==> src/rtl/pkt_cell_reader.sv <==
// Egress cell-chain reader: walks linked cells from block memory,
// streams payload bytes and returns consumed cells to the free list.
package mem_pkg;
  localparam int MEM_BLOCK_BYTES = 64;
  localparam int MEM_NUM_BLOCKS  = 4096;
  localparam int MEM_ADDR_W      = $clog2(MEM_NUM_BLOCKS);

  typedef struct packed {
    logic [MEM_ADDR_W-1:0] next_idx;
    logic                  eop;
    logic [2:0]            rsvd;
  } footer_t;

  localparam int MEM_FOOTER_BYTES = $bits(footer_t) / 8;
endpackage

module pkt_cell_reader
  import mem_pkg::*;
#(
  parameter int BLOCK_BYTES  = MEM_BLOCK_BYTES,
  parameter int NUM_BLOCKS   = MEM_NUM_BLOCKS,
  parameter int FOOTER_BYTES = MEM_FOOTER_BYTES,
  parameter int LEN_W        = 16
) (
  input  logic clk,
  input  logic rst_n,
  pkt_cell_reader_if.master bus
);

  localparam int ADDR_W        = $clog2(NUM_BLOCKS);
  localparam int PAYLOAD_BYTES = BLOCK_BYTES - FOOTER_BYTES;
  localparam int IDX_W         = $clog2(PAYLOAD_BYTES);
  localparam int FTR_W         = $bits(footer_t);

  typedef enum logic [2:0] {
    IDLE,
    FETCH,
    LOAD,
    STREAM,
    FREE
  } state_t;

  state_t            state;
  logic [ADDR_W-1:0] cur_idx;
  logic [ADDR_W-1:0] next_idx;
  logic [LEN_W-1:0]  remaining;
  logic [IDX_W-1:0]  cell_cnt;
  logic [IDX_W-1:0]  byte_idx;
  logic              last_cell;
  logic [7:0]        cell_buf [PAYLOAD_BYTES];

  logic              rd_en_q;
  logic [ADDR_W-1:0] rd_addr_q;
  logic              out_valid_q;
  logic [7:0]        out_data_q;
  logic              out_last_q;
  logic              free_valid_q;
  logic [ADDR_W-1:0] free_idx_q;
  logic              err_q;

  footer_t           ftr;
  logic              fits;
  logic [IDX_W-1:0]  ld_cnt;
  logic              ld_last;
  logic [IDX_W-1:0]  nxt_b;
  logic              cell_end;
  logic              nxt_is_last;

  assign ftr = footer_t'(bus.mem_rd_data[BLOCK_BYTES*8-1 -: FTR_W]);

  // A cell is the last one either because the length runs out here
  // or because the chain says so; disagreement between them is an error.
  assign fits    = remaining <= LEN_W'(PAYLOAD_BYTES);
  assign ld_cnt  = fits ? remaining[IDX_W-1:0]
                        : IDX_W'(PAYLOAD_BYTES);
  assign ld_last = fits | ftr.eop;

  assign nxt_b       = byte_idx + IDX_W'(1);
  assign cell_end    = byte_idx == cell_cnt - IDX_W'(1);
  assign nxt_is_last = last_cell
                     & (nxt_b == cell_cnt - IDX_W'(1));

  assign bus.desc_ready  = state == IDLE;
  assign bus.mem_rd_en   = rd_en_q;
  assign bus.mem_rd_addr = rd_addr_q;
  assign bus.out_valid   = out_valid_q;
  assign bus.out_data    = out_data_q;
  assign bus.out_last    = out_last_q;
  assign bus.free_valid  = free_valid_q;
  assign bus.free_idx    = free_idx_q;
  assign bus.err         = err_q;

  always_ff @(posedge clk or negedge rst_n) begin
    if (!rst_n) begin
      state        <= IDLE;
      cur_idx      <= '0;
      next_idx     <= '0;
      remaining    <= '0;
      cell_cnt     <= '0;
      byte_idx     <= '0;
      last_cell    <= 1'b0;
      rd_en_q      <= 1'b0;
      rd_addr_q    <= '0;
      out_valid_q  <= 1'b0;
      out_data_q   <= '0;
      out_last_q   <= 1'b0;
      free_valid_q <= 1'b0;
      free_idx_q   <= '0;
      err_q        <= 1'b0;
      for (int i = 0; i < PAYLOAD_BYTES; i++)
        cell_buf[i] <= '0;
    end else begin
      rd_en_q <= 1'b0;
      err_q   <= 1'b0;
      unique case (state)
        IDLE: begin
          if (bus.desc_valid) begin
            if (bus.desc_len == '0) begin
              err_q <= 1'b1;
            end else begin
              cur_idx   <= bus.desc_head;
              remaining <= bus.desc_len;
              rd_en_q   <= 1'b1;
              rd_addr_q <= bus.desc_head;
              state     <= FETCH;
            end
          end
        end
        FETCH: begin
          state <= LOAD;
        end
        LOAD: begin
          for (int i = 0; i < PAYLOAD_BYTES; i++)
            cell_buf[i] <= bus.mem_rd_data[8*i +: 8];
          next_idx    <= ftr.next_idx;
          cell_cnt    <= ld_cnt;
          byte_idx    <= '0;
          last_cell   <= ld_last;
          err_q       <= fits ^ ftr.eop;
          out_valid_q <= 1'b1;
          out_data_q  <= bus.mem_rd_data[7:0];
          out_last_q  <= ld_last & (ld_cnt == IDX_W'(1));
          state       <= STREAM;
        end
        STREAM: begin
          if (bus.out_ready) begin
            remaining <= remaining - LEN_W'(1);
            if (cell_end) begin
              out_valid_q  <= 1'b0;
              out_last_q   <= 1'b0;
              free_valid_q <= 1'b1;
              free_idx_q   <= cur_idx;
              state        <= FREE;
            end else begin
              byte_idx   <= nxt_b;
              out_data_q <= cell_buf[nxt_b];
              out_last_q <= nxt_is_last;
            end
          end
        end
        FREE: begin
          if (bus.free_ready) begin
            free_valid_q <= 1'b0;
            if (last_cell) begin
              state <= IDLE;
            end else begin
              cur_idx   <= next_idx;
              rd_en_q   <= 1'b1;
              rd_addr_q <= next_idx;
              state     <= FETCH;
            end
          end
        end
        default: state <= IDLE;
      endcase
    end
  end

endmodule

==> src/rtl/pkt_cell_reader_if.sv <==
// Handshake bundle for the cell-chain reader: descriptor in,
// block-memory read port, byte stream out and free-list return.
interface pkt_cell_reader_if #(
  parameter int BLOCK_BYTES = 64,
  parameter int ADDR_W      = 12,
  parameter int LEN_W       = 16
);
  logic                     desc_valid;
  logic                     desc_ready;
  logic [ADDR_W-1:0]        desc_head;
  logic [LEN_W-1:0]         desc_len;

  logic                     mem_rd_en;
  logic [ADDR_W-1:0]        mem_rd_addr;
  logic [BLOCK_BYTES*8-1:0] mem_rd_data;

  logic                     out_valid;
  logic                     out_ready;
  logic [7:0]               out_data;
  logic                     out_last;

  logic                     free_valid;
  logic                     free_ready;
  logic [ADDR_W-1:0]        free_idx;

  logic                     err;

  modport master (
    input  desc_valid,
    input  desc_head,
    input  desc_len,
    output desc_ready,
    output mem_rd_en,
    output mem_rd_addr,
    input  mem_rd_data,
    output out_valid,
    input  out_ready,
    output out_data,
    output out_last,
    output free_valid,
    input  free_ready,
    output free_idx,
    output err
  );

  modport slave (
    output desc_valid,
    output desc_head,
    output desc_len,
    input  desc_ready,
    input  mem_rd_en,
    input  mem_rd_addr,
    output mem_rd_data,
    input  out_valid,
    output out_ready,
    input  out_data,
    input  out_last,
    input  free_valid,
    output free_ready,
    input  free_idx,
    input  err
  );
endinterface

==> src/flat_wrapper.sv <==
// flat-port wrapper written by rule: the top's interface ports become plain ports
module pkt_cell_reader_flat import mem_pkg::*;
#(
  parameter int BLOCK_BYTES  = MEM_BLOCK_BYTES,
  parameter int NUM_BLOCKS   = MEM_NUM_BLOCKS,
  parameter int FOOTER_BYTES = MEM_FOOTER_BYTES,
  parameter int LEN_W        = 16
)
  (clk, rst_n, bus_desc_valid, bus_desc_head, bus_desc_len, bus_desc_ready, bus_mem_rd_en, bus_mem_rd_addr, bus_mem_rd_data, bus_out_valid, bus_out_ready, bus_out_data, bus_out_last, bus_free_valid, bus_free_ready, bus_free_idx, bus_err);
  pkt_cell_reader_if #(.BLOCK_BYTES(BLOCK_BYTES), .ADDR_W((12)), .LEN_W(LEN_W)) bus_i ();
  input  logic clk;
  input  logic rst_n;
  input wire logic [$bits(bus_i.desc_valid)-1:0] bus_desc_valid;
  input wire logic [$bits(bus_i.desc_head)-1:0] bus_desc_head;
  input wire logic [$bits(bus_i.desc_len)-1:0] bus_desc_len;
  output wire logic [$bits(bus_i.desc_ready)-1:0] bus_desc_ready;
  output wire logic [$bits(bus_i.mem_rd_en)-1:0] bus_mem_rd_en;
  output wire logic [$bits(bus_i.mem_rd_addr)-1:0] bus_mem_rd_addr;
  input wire logic [$bits(bus_i.mem_rd_data)-1:0] bus_mem_rd_data;
  output wire logic [$bits(bus_i.out_valid)-1:0] bus_out_valid;
  input wire logic [$bits(bus_i.out_ready)-1:0] bus_out_ready;
  output wire logic [$bits(bus_i.out_data)-1:0] bus_out_data;
  output wire logic [$bits(bus_i.out_last)-1:0] bus_out_last;
  output wire logic [$bits(bus_i.free_valid)-1:0] bus_free_valid;
  input wire logic [$bits(bus_i.free_ready)-1:0] bus_free_ready;
  output wire logic [$bits(bus_i.free_idx)-1:0] bus_free_idx;
  output wire logic [$bits(bus_i.err)-1:0] bus_err;
  assign bus_i.desc_valid = bus_desc_valid;
  assign bus_i.desc_head = bus_desc_head;
  assign bus_i.desc_len = bus_desc_len;
  assign bus_desc_ready = bus_i.desc_ready;
  assign bus_mem_rd_en = bus_i.mem_rd_en;
  assign bus_mem_rd_addr = bus_i.mem_rd_addr;
  assign bus_i.mem_rd_data = bus_mem_rd_data;
  assign bus_out_valid = bus_i.out_valid;
  assign bus_i.out_ready = bus_out_ready;
  assign bus_out_data = bus_i.out_data;
  assign bus_out_last = bus_i.out_last;
  assign bus_free_valid = bus_i.free_valid;
  assign bus_i.free_ready = bus_free_ready;
  assign bus_free_idx = bus_i.free_idx;
  assign bus_err = bus_i.err;
  pkt_cell_reader #(.BLOCK_BYTES(BLOCK_BYTES), .NUM_BLOCKS(NUM_BLOCKS), .FOOTER_BYTES(FOOTER_BYTES), .LEN_W(LEN_W)) u_core (.clk(clk), .rst_n(rst_n), .bus(bus_i));
endmodule
==> config.mk <==
export PLATFORM = asap7
export DESIGN_NAME = pkt_cell_reader_flat
export DESIGN_NICKNAME = d
export VERILOG_FILES = /design/src/rtl/pkt_cell_reader.sv /design/src/rtl/pkt_cell_reader_if.sv /design/src/flat_wrapper.sv
export SDC_FILE = /design/constraint.sdc
export NUM_CORES = 1
export LEC_CHECK = 0
export ABC_CLOCK_PERIOD_IN_PS = 216
export BUFFER_PORTS_ARGS = -buffer_cell BUFx4_ASAP7_75t_R
export CAP_MARGIN = 40
export CORE_MARGIN = 1
export CORE_UTILIZATION = 52
export CORNER = BC
export DETAILED_ROUTE_END_ITERATION = 10
export GPL_TIMING_DRIVEN = 0
export MAX_ROUTING_LAYER = M5
export PLACE_DENSITY_LB_ADDON = 0.15
export REMOVE_ABC_BUFFERS = 1
export SLEW_MARGIN = 30
export SYNTH_ARGS = -nofsm -noshare
export SYNTH_HDL_FRONTEND = slang
export SYNTH_SLANG_ARGS = --single-unit
==> constraint.sdc <==
# times in ps, capacitances in fF
create_clock -name clk -period 216 [get_ports clk]
set_input_delay 21.6 -clock clk [delete_from_list [all_inputs] [get_ports clk]]
set_output_delay 21.6 -clock clk [all_outputs]
set_load 2 [all_outputs]
==> run metrics, run 1 <==
status complete, but fails checks; failing checks hold timing, setup timing; post-synthesis cell type count 46; grt ovf 0; CP max FO 18; Clk Tree Root Cell BUFx8; Final Instance Area 729 um2; Pleak 410 nW; Req. time, crit path 283 ps; Ys Warns 1; post-synthesis sequential area ratio 0.516; # fillers 1980; die area 933 um2; vias after detailed routing 49600; worst-case reg-to-reg path depth 12; endpoint class of the critical path flop; post-route minimum period 296 ps; Nets 6581; Worst IR Drop VDD 0.0169 V; first-pass GRT wire length 19.6 mm; Residual DRC 0; most common cell after layout, fill and taps aside BUFx2; Vias/cell 7.84; register bit count reported by yosys 577; worst relative slew slack 0.0662; port bufs 579; Pwr per Cell Area 39200 mW/mm2; Util after Layout 0.902; Antenna Violating Nets Remaining 0; Mapped Cells 2793; WL final 20.2 mm; worst-skew pair later-pin latency 85 ps; DRT Pass-1 Iters 5; CP startpoint kind flop; final worst slack -80.3 ps; share of synthesized registers carrying an async set or reset 1.00; WHS Path Cells 4; die width 30.5 um; Boundary Pins 583; Tightest Pin Transition 299 ps; number of global-route vias before repair 34300; Ant. Diodes 0; layout cell share with drive strength beyond 1 0.573; chip height 30.5 um; CTS tree done; most frequent cells in the layout 1911 x BUFx2, 663 x AO21x1, 583 x BUFx4; final setup fails 419; Layout area overhead 72.0%; clock slew at reported path FFs 17 ps; CP Class flop to flop; Initial Utilization 0.524; GRT Overall Usage 0.218; Clock Path Buffers 3; Max H-tree Level 1; mapped cell area 424 um2; Final period util 1.37; Placeable Area 808 um2; non-filler cells, final 6321; DPL Wire Length 7.87 mm; post-DR wirelength/cell 3.20 um; max-cap violations 0; Hold WC Path Type input port to flop; Final Hold Viols 134; largest net degree at the start of global routing 112; Setup Skew 12.2 ps; Iter 0 DRT Violations 1571; Slew Viols, Final 0; Post-DP Area 514 um2; Cells after DPL 4048; RSZ-0062 raised after global routing yes; total CTS buffers 30; worst-case hold slack -18.4 ps; fmax 3370 MHz; gp weighted congestion 0.623; row cnt 105; Synth Area per Inst 0.152 um2; clk sink count 577; most used flip-flop cell after synthesis DFFASRHQNx1; Critical Path AT 363 ps
## worst paths after layout
path | slack, ps | endpoint | start
worst max-delay path | -80 | u_core.bus.out_data[3] | u_core.byte_idx[1]
worst min-delay path | -18 | u_core.cell_buf[350] | bus_mem_rd_data[150]
worst max register to register | -80 | u_core.bus.out_data[3] | u_core.byte_idx[1]
worst min register to register | 41 | u_core.bus.free_valid | u_core.bus.free_valid
max in group asynchronous | -9 | u_core.cell_buf[315] | rst_n
min in group asynchronous | -7 | u_core.cell_buf[402] | rst_n
## layer usage
layer | routed length, um | GRT usage
M3 | 10500 | 0.344
M6 | 0 | -
M2 | 4800 | 0.379
M5 | 1230 | 0.0453
M7 | 0 | -
M4 | 3630 | 0.0549
## Yosys cell counts (all sizes together) (2+ instances only)
cell | number | area [um2]
AO22 | 59 | 7.74
AND2 | 33 | 2.89
OA222 | 2 | 0.350
AO32 | 54 | 6.30
NAND2 | 30 | 2.68
XNOR2 | 14 | 2.27
OAI21 | 9 | 1.05
OR4 | 4 | 0.408
AO222 | 3 | 0.525
BUF | 229 | 18.1
AO21 | 671 | 58.8
OR3 | 41 | 3.59
NOR2 | 528 | 46.3
NOR3 | 2 | 0.452
OA21 | 147 | 15.0
OR2 | 117 | 10.3
AOI22 | 2 | 0.292
DFFASRHQN | 577 | 219
AOI21 | 37 | 4.32
XOR2 | 6 | 0.962
AOI221 | 2 | 0.408
AO221 | 35 | 5.10
AND5 | 4 | 0.467
OA211 | 17 | 1.98
OAI22 | 9 | 1.31
AOI211 | 28 | 4.90
OA22 | 2 | 0.292
NAND3 | 2 | 0.321
AND4 | 7 | 0.729
INV | 80 | 3.50
AND3 | 39 | 3.43
## state kept, by name, indices dropped and copies added, names as in the netlist, 3 cells and up
| register | flops |
|---|---|
| u_core.cell_buf | 496 |
| u_core.remaining | 16 |
| u_core.bus.free_idx | 12 |
| u_core.cur_idx | 12 |
| u_core.next_idx | 12 |
| u_core.bus.out_data | 8 |
| u_core.byte_idx | 6 |
| u_core.cell_cnt | 6 |
| u_core.state | 3 |
## worst max-delay path: stages (launching register included)
cell and delay (ps):
DFFASRHQNx1 56, BUFx10 26, BUFx6f 14, BUFx6f 12
BUFx3 15, BUFx10 18, OA21x2 22, AO21x1 16
AO32x1 23, AOI211x1 11, OA21x2 26, OR3x1 15
OA21x2 15
## metrics by stage
| step | setup TNS [ps] | power, W | setup slack [ps] |
|---|---|---|---|
| 2_1_floorplan | -1207700 | 0.00891 | -2491 |
| 3_3_place_gp | -1559090 | 0.00889 | -2889 |
| 3_5_place_dp | -34988 | 0.0185 | -188 |
| 4_1_cts | -1903 | 0.0237 | -75.1 |
| 5_1_grt | -7195 | 0.0287 | -83.0 |
| 6_report | -6782 | 0.0286 | -80.3 |
## power breakdown
group	switching, W	internal (W)	leakage [nW]
sequential	0.00188	0.00676	66.1
clock	0.00153	0.00164	12.6
combinational	0.00758	0.00917	331
total	0.0110	0.0176	410
## kinds of logic (layout without fill, tap and decap cells)
kind of cell           count (synthesis)  in the layout  share of synthesized area
buffers and inverters                309           2982                     0.0510
XOR/XNOR                              20             22                    0.00764
AND/OR/NAND/NOR                      808            819                      0.169
AO/OA/AOI/OAI                       1078           1081                      0.256
other                                  1            577                   0.000103
flip-flops                           577            577                      0.516
## cell type report
cell class / count / area (um2) / area share
sequential: 577 / 219 / 0.300
tap: 263 / 7.67 / 0.0105
clock buffer: 47 / 12.4 / 0.0170
tie: 577 / 25.2 / 0.0346
multi-input combinational: 1922 / 197 / 0.271
timing repair buffer: 2847 / 263 / 0.361
timing repair inverter: 1 / 0.117 / 0.000160
clock inverter: 7 / 0.802 / 0.00110
inverter: 80 / 3.76 / 0.00516
## repair_timing
item | 4_1_cts | 5_1_grt
endpoints found under the setup margin | 522 | 426
pin swaps | 58 | 127
hold buffers | 853 | 1054
setup buffers | 98 | 98
endpoints found under the hold margin | 702 | 569
gates cloned | 60 | 65
(Power assumes the default switching activity.)
==> run 2, diff against run 1 <==
--- a/config.mk
+++ b/config.mk
@@ -15,6 +15,7 @@
 export GPL_TIMING_DRIVEN = 0
 export MAX_ROUTING_LAYER = M5
 export PLACE_DENSITY_LB_ADDON = 0.15
+export RECOVER_POWER = 100
 export REMOVE_ABC_BUFFERS = 1
 export SLEW_MARGIN = 30
 export SYNTH_ARGS = -nofsm -noshare
==> run 2 against run 1 <==
The run ends with hold timing, capacitance limit, slew limit, setup timing unresolved; largest cell class unchanged; largest power group unchanged; maximum frequency is 0.11% lower; register-to-register slack hardly changed; first-iteration DRC count is 1.5% lower; critical endpoint is now u_core.bus.out_data[7].
==> run metrics, run 2 (synthesis gave the netlist of run 1 again) <==
vias after detailed routing 49700; WL final 20.2 mm; first-pass GRT wire length 19.6 mm; Largest regs u_core.cell_buf: 496 flops, u_core.remaining: 16 flops; gp weighted congestion 0.623; max-cap violations 3; failing checks hold timing, capacitance limit, slew limit, setup timing; most frequent cells in the layout 1921 x BUFx2, 664 x AO21x1, 585 x BUFx4; number of global-route vias before repair 34300; status complete, but fails checks; Max H-tree Level 1; Tightest Pin Transition 485 ps; clk sink count 577; Req. time, crit path 283 ps; Critical Path AT 363 ps; Hold WC Path Type input port to flop; post-route minimum period 297 ps; Largest register FFs 496; Vias/cell 7.86; Iter 0 DRT Violations 1547; post-DR wirelength/cell 3.20 um; CTS tree done; Setup Skew 12.6 ps; worst-case hold slack -18.8 ps; total CTS buffers 30; Residual DRC 0; Worst IR Drop VDD 0.0169 V; Pwr per Cell Area 39200 mW/mm2; layout cell share with drive strength beyond 1 0.572; hold_sp bus_mem_rd_data[150]; fmax 3370 MHz; chip height 30.5 um; Final Hold Viols 128; Antenna Violating Nets Remaining 0; Placeable Area 808 um2; RSZ-0062 raised after global routing yes; GRT Overall Usage 0.218; Pleak 406 nW; CP Class flop to flop; most flop-heavy register u_core.cell_buf; WHS Path Cells 4; Setup TNS -20201 ps; CP startpoint kind flop; die width 30.5 um; endpoint class of the critical path flop; R2R Setup Slk -81 ps; CP max FO 17; Initial Utilization 0.524; row cnt 105; most common cell after layout, fill and taps aside BUFx2; final setup fails 669; Nets 6581; RR Startpoint u_core.byte_idx[1]; port bufs 579; RR Endpoint u_core.bus.out_data[7]; die area 933 um2; final worst slack -80.7 ps; Clk Tree Root Cell BUFx8; Ant. Diodes 0; worst relative slew slack -0.516; Final period util 1.37; DRT Pass-1 Iters 7; Hold EP u_core.cell_buf[350]; Layout area overhead 71.3%; Post-DP Area 514 um2; worst-skew pair later-pin latency 85 ps; grt ovf 0; Boundary Pins 583; worst-case reg-to-reg path depth 11; clock slew at reported path FFs 17 ps; Slew Viols, Final 302; Clock Path Buffers 3; Final Instance Area 726 um2; largest net degree at the start of global routing 112; DPL Wire Length 7.87 mm
[run 2: final cells by class]
class                      instances  area, um2
clock buffer                      47       12.4
clock inverter                     7      0.802
fill                            2020       82.1
inverter                          80       3.75
multi-input combinational       1922        197
sequential                       577        219
tap                              263       7.67
tie                              577       25.2
timing repair buffer            2847        260
timing repair inverter             1      0.117
[run 2: how the worst max path moves through the flow]
stage	startpoint	to	slack, ps	cells past startpoint
floorplan	u_core.state[1]	u_core.bus.out_last	-2491	6
global placement	u_core.state[1]	u_core.bus.out_last	-2889	6
detailed placement	u_core.byte_idx[2]	u_core.bus.out_data[1]	-188	9
CTS	u_core.byte_idx[1]	u_core.bus.out_data[5]	-75	11
global route	u_core.byte_idx[1]	u_core.bus.out_data[7]	-83	11
finish	u_core.byte_idx[1]	u_core.bus.out_data[7]	-81	11
[run 2: what timing repair did]
action | 4_1_cts | 5_1_grt
pin swaps | 58 | 127
setup endpoints to repair | 522 | 426
setup buffers | 98 | 98
cloned | 60 | 65
endpoints found under the hold margin | 702 | 569
hold buffers | 853 | 1054
[run 2: power breakdown]
group,switching (W),internal (W),total (W)
Sequential,0.00188,0.00677,0.00864
Clock,0.00153,0.00164,0.00317
Combinational,0.00757,0.00908,0.0166
[run 2: per-layer routing]
layer	vias to the layer above	wire length, um	GRT usage
M7	-	0	-
M6	0	0	-
M3	7421	10600	0.344
M4	1073	3630	0.0549
M2	25600	4790	0.379
M5	0	1220	0.0453
M1	15500	-	-
[run 2: worst max-delay path, stage by stage (launching register included)]
cell         delay, ps
DFFASRHQNx1         56
BUFx10              25
BUFx3               16
BUFx12f             16
BUFx12f             16
OR2x2               18
AO32x1              24
AO21x1              19
AO221x1             25
NAND2x1             18
OA211x2             24
OA21x2              17
[run 2: per-stage QoR]
stage          setup WS, ps  total power [W]  hold WS (ps)  std cells  utilization
3_3_place_gp          -2889          0.00889          35.8       3982        0.616
3_5_place_dp           -188           0.0185          31.4       4048        0.636
4_1_cts               -75.1           0.0237         -43.7       5111        0.760
6_report              -80.7           0.0285         -18.8       6321        0.898
2_1_floorplan         -2491          0.00891          4.70       3140            -
5_1_grt               -83.0           0.0287         -21.5       6321        0.898
==> run 3, diff against run 2 <==
--- a/config.mk
+++ b/config.mk
@@ -6,14 +6,13 @@
 export NUM_CORES = 1
 export LEC_CHECK = 0
 export ABC_CLOCK_PERIOD_IN_PS = 216
-export BUFFER_PORTS_ARGS = -buffer_cell BUFx4_ASAP7_75t_R
+export BUFFER_PORTS_ARGS = -buffer_cell BUFx2_ASAP7_75t_R
 export CAP_MARGIN = 40
 export CORE_MARGIN = 1
 export CORE_UTILIZATION = 52
 export CORNER = BC
 export DETAILED_ROUTE_END_ITERATION = 10
 export GPL_TIMING_DRIVEN = 0
-export MAX_ROUTING_LAYER = M5
 export PLACE_DENSITY_LB_ADDON = 0.15
 export RECOVER_POWER = 100
 export REMOVE_ABC_BUFFERS = 1
==> run 3 against run 2 <==
The run ends with hold timing, setup timing unresolved; wire length decreased by 18%; non-clock buffer count decreased by 139; combinational power decreased by 18%; first-iteration DRC count decreased by 3.7%; maximum frequency decreased by 0.37%; clock skew decreased by 1.7 ps; clock power decreased by 7.9%; flip-flop and latch count unchanged; critical path depth decreased by 1; global-route usage decreased by 5.5 points; die area unchanged; worst setup slack got worse by 1.1 ps.
==> run metrics, run 3 (synthesis gave the netlist of run 1 again) <==
Pleak 355 nW; row cnt 105; RSZ-0062 raised after global routing yes; Max H-tree Level 1; die width 30.5 um; Layout area overhead 58.8%; final worst slack -81.7 ps; max-cap violations 0; GRT Overall Usage 0.164; Vias/cell 7.36; gp weighted congestion 0.562; fmax 3360 MHz; most common cell after layout, fill and taps aside BUFx2; Placeable Area 808 um2; port bufs 579; Total Power 0.0248 W; most frequent cells in the layout 2486 x BUFx2, 664 x AO21x1, 577 x DFFASRHQNx1, 577 x TIEHIx1, 518 x NOR2x1; Final period util 1.38; clock slew at reported path FFs 18 ps; final setup fails 441; first-pass GRT wire length 19.2 mm; Boundary Pins 583; dpl ws -208 ps; Worst IR Drop VDD 0.0147 V; status complete, but fails checks; WL final 16.7 mm; Req. time, crit path 282 ps; Antenna Violating Nets Remaining 0; CP Class flop to flop; Ant. Diodes 0; chip height 30.5 um; Iter 0 DRT Violations 1490; # fillers 2763; Slew Viols, Final 0; DPL Wire Length 7.82 mm; Final Hold Viols 313; die area 933 um2; vias after detailed routing 45500; grt ovf 0; CP max FO 26; CP startpoint kind flop; Largest regs u_core.cell_buf: 496 flops, u_core.remaining: 16 flops; Pwr per Cell Area 36900 mW/mm2; DRT Pass-1 Iters 6; Setup Skew 11.0 ps; multi-input logic area 187 um2; worst relative slew slack 0.0707; Largest register FFs 496; worst-skew pair later-pin latency 83 ps; largest net degree at the start of global routing 106; Nets 6441; endpoint class of the critical path flop; clk sink count 577; Reg area 219 um2; post-route minimum period 298 ps; total CTS buffers 30; most flop-heavy register u_core.cell_buf; Clk Tree Root Cell BUFx8; number of global-route vias before repair 34100; worst-case hold slack -25.0 ps; post-DR wirelength/cell 2.70 um; CTS tree done; layout cell share with drive strength beyond 1 0.534; Clock Path Buffers 3; R2R Setup Slk -82 ps; Critical Path AT 364 ps; Residual DRC 0; Hold WC Path Type input port to flop; Initial Utilization 0.524; failing checks hold timing, setup timing; Util after Layout 0.833; Tightest Pin Transition 297 ps
-- run 3: worst paths after layout --
| kind | startpoint | to | depth (start not counted) |
|---|---|---|---|
| max | u_core.byte_idx[2] | u_core.bus.out_data[3] | 10 |
| min | bus_mem_rd_data[303] | u_core.cell_buf[199] | 4 |
| max reg2reg | u_core.byte_idx[2] | u_core.bus.out_data[3] | 10 |
| min reg2reg | u_core.remaining[8] | u_core.remaining[8] | 1 |
| max in group asynchronous | rst_n | u_core.cell_buf[245] | 8 |
| min in group asynchronous | rst_n | u_core.cell_buf[426] | 5 |
-- run 3: timing repair --
action	in CTS	in global routing
resized for setup	153	31
cloned	58	12
hold endpoints to repair	732	574
pin swaps	33	33
hold buffers	852	1031
endpoints found under the setup margin	499	447
setup buffers	99	30
-- run 3: metal layers --
| layer | vias to the layer above | wire length [um] | GRT usage | part of all wire |
|---|---|---|---|---|
| M7 | - | 4 | 0.000299 | 0.00024 |
| M2 | 23600 | 4370 | 0.373 | 0.26 |
| M3 | 5777 | 8400 | 0.339 | 0.50 |
| M4 | 810 | 2930 | 0.0504 | 0.18 |
| M6 | 2 | 14 | 0.0000669 | 0.00084 |
| M5 | 16 | 949 | 0.0420 | 0.057 |
| M1 | 15300 | - | - | - |
-- run 3: cell type report --
| class | count | area share |
|---|---|---|
| Sequential cell | 577 | 0.325 |
| Timing Repair Buffer | 2708 | 0.324 |
| Multi-Input combinational cell | 1921 | 0.278 |
| Tie cell | 577 | 0.0375 |
| Clock buffer | 40 | 0.0156 |
| Tap cell | 263 | 0.0114 |
| Inverter | 80 | 0.00565 |
| Clock inverter | 13 | 0.00271 |
| Timing Repair inverter | 1 | 0.000130 |
-- run 3: worst max-delay path: stages (launching register included) --
cell and delay (ps):
DFFASRHQNx1 47, BUFx6f 19, BUFx10 23, NOR3x2 20, BUFx6f 23, BUFx16f 20
AO22x1 28, OA21x2 14, OR3x1 26, AOI211x1 15, OA21x2 20
-- run 3: power by group --
part           internal [W]  total, W  switching, W  leakage (nW)
combinational       0.00722    0.0136       0.00636           277
clock               0.00141   0.00292       0.00151          11.3
sequential          0.00676   0.00830       0.00154          66.1
-- run 3: metrics by stage --
step	area (um2)	instances	hold slack [ps]	setup TNS, ps
6_report	673	6180	-25.0	-8627
4_1_cts	596	5110	-49.2	-4377
2_1_floorplan	431	3140	4.70	-1207700
3_3_place_gp	481	3982	33.0	-1747390
5_1_grt	673	6180	-27.1	-12223
3_5_place_dp	498	4053	27.1	-28474
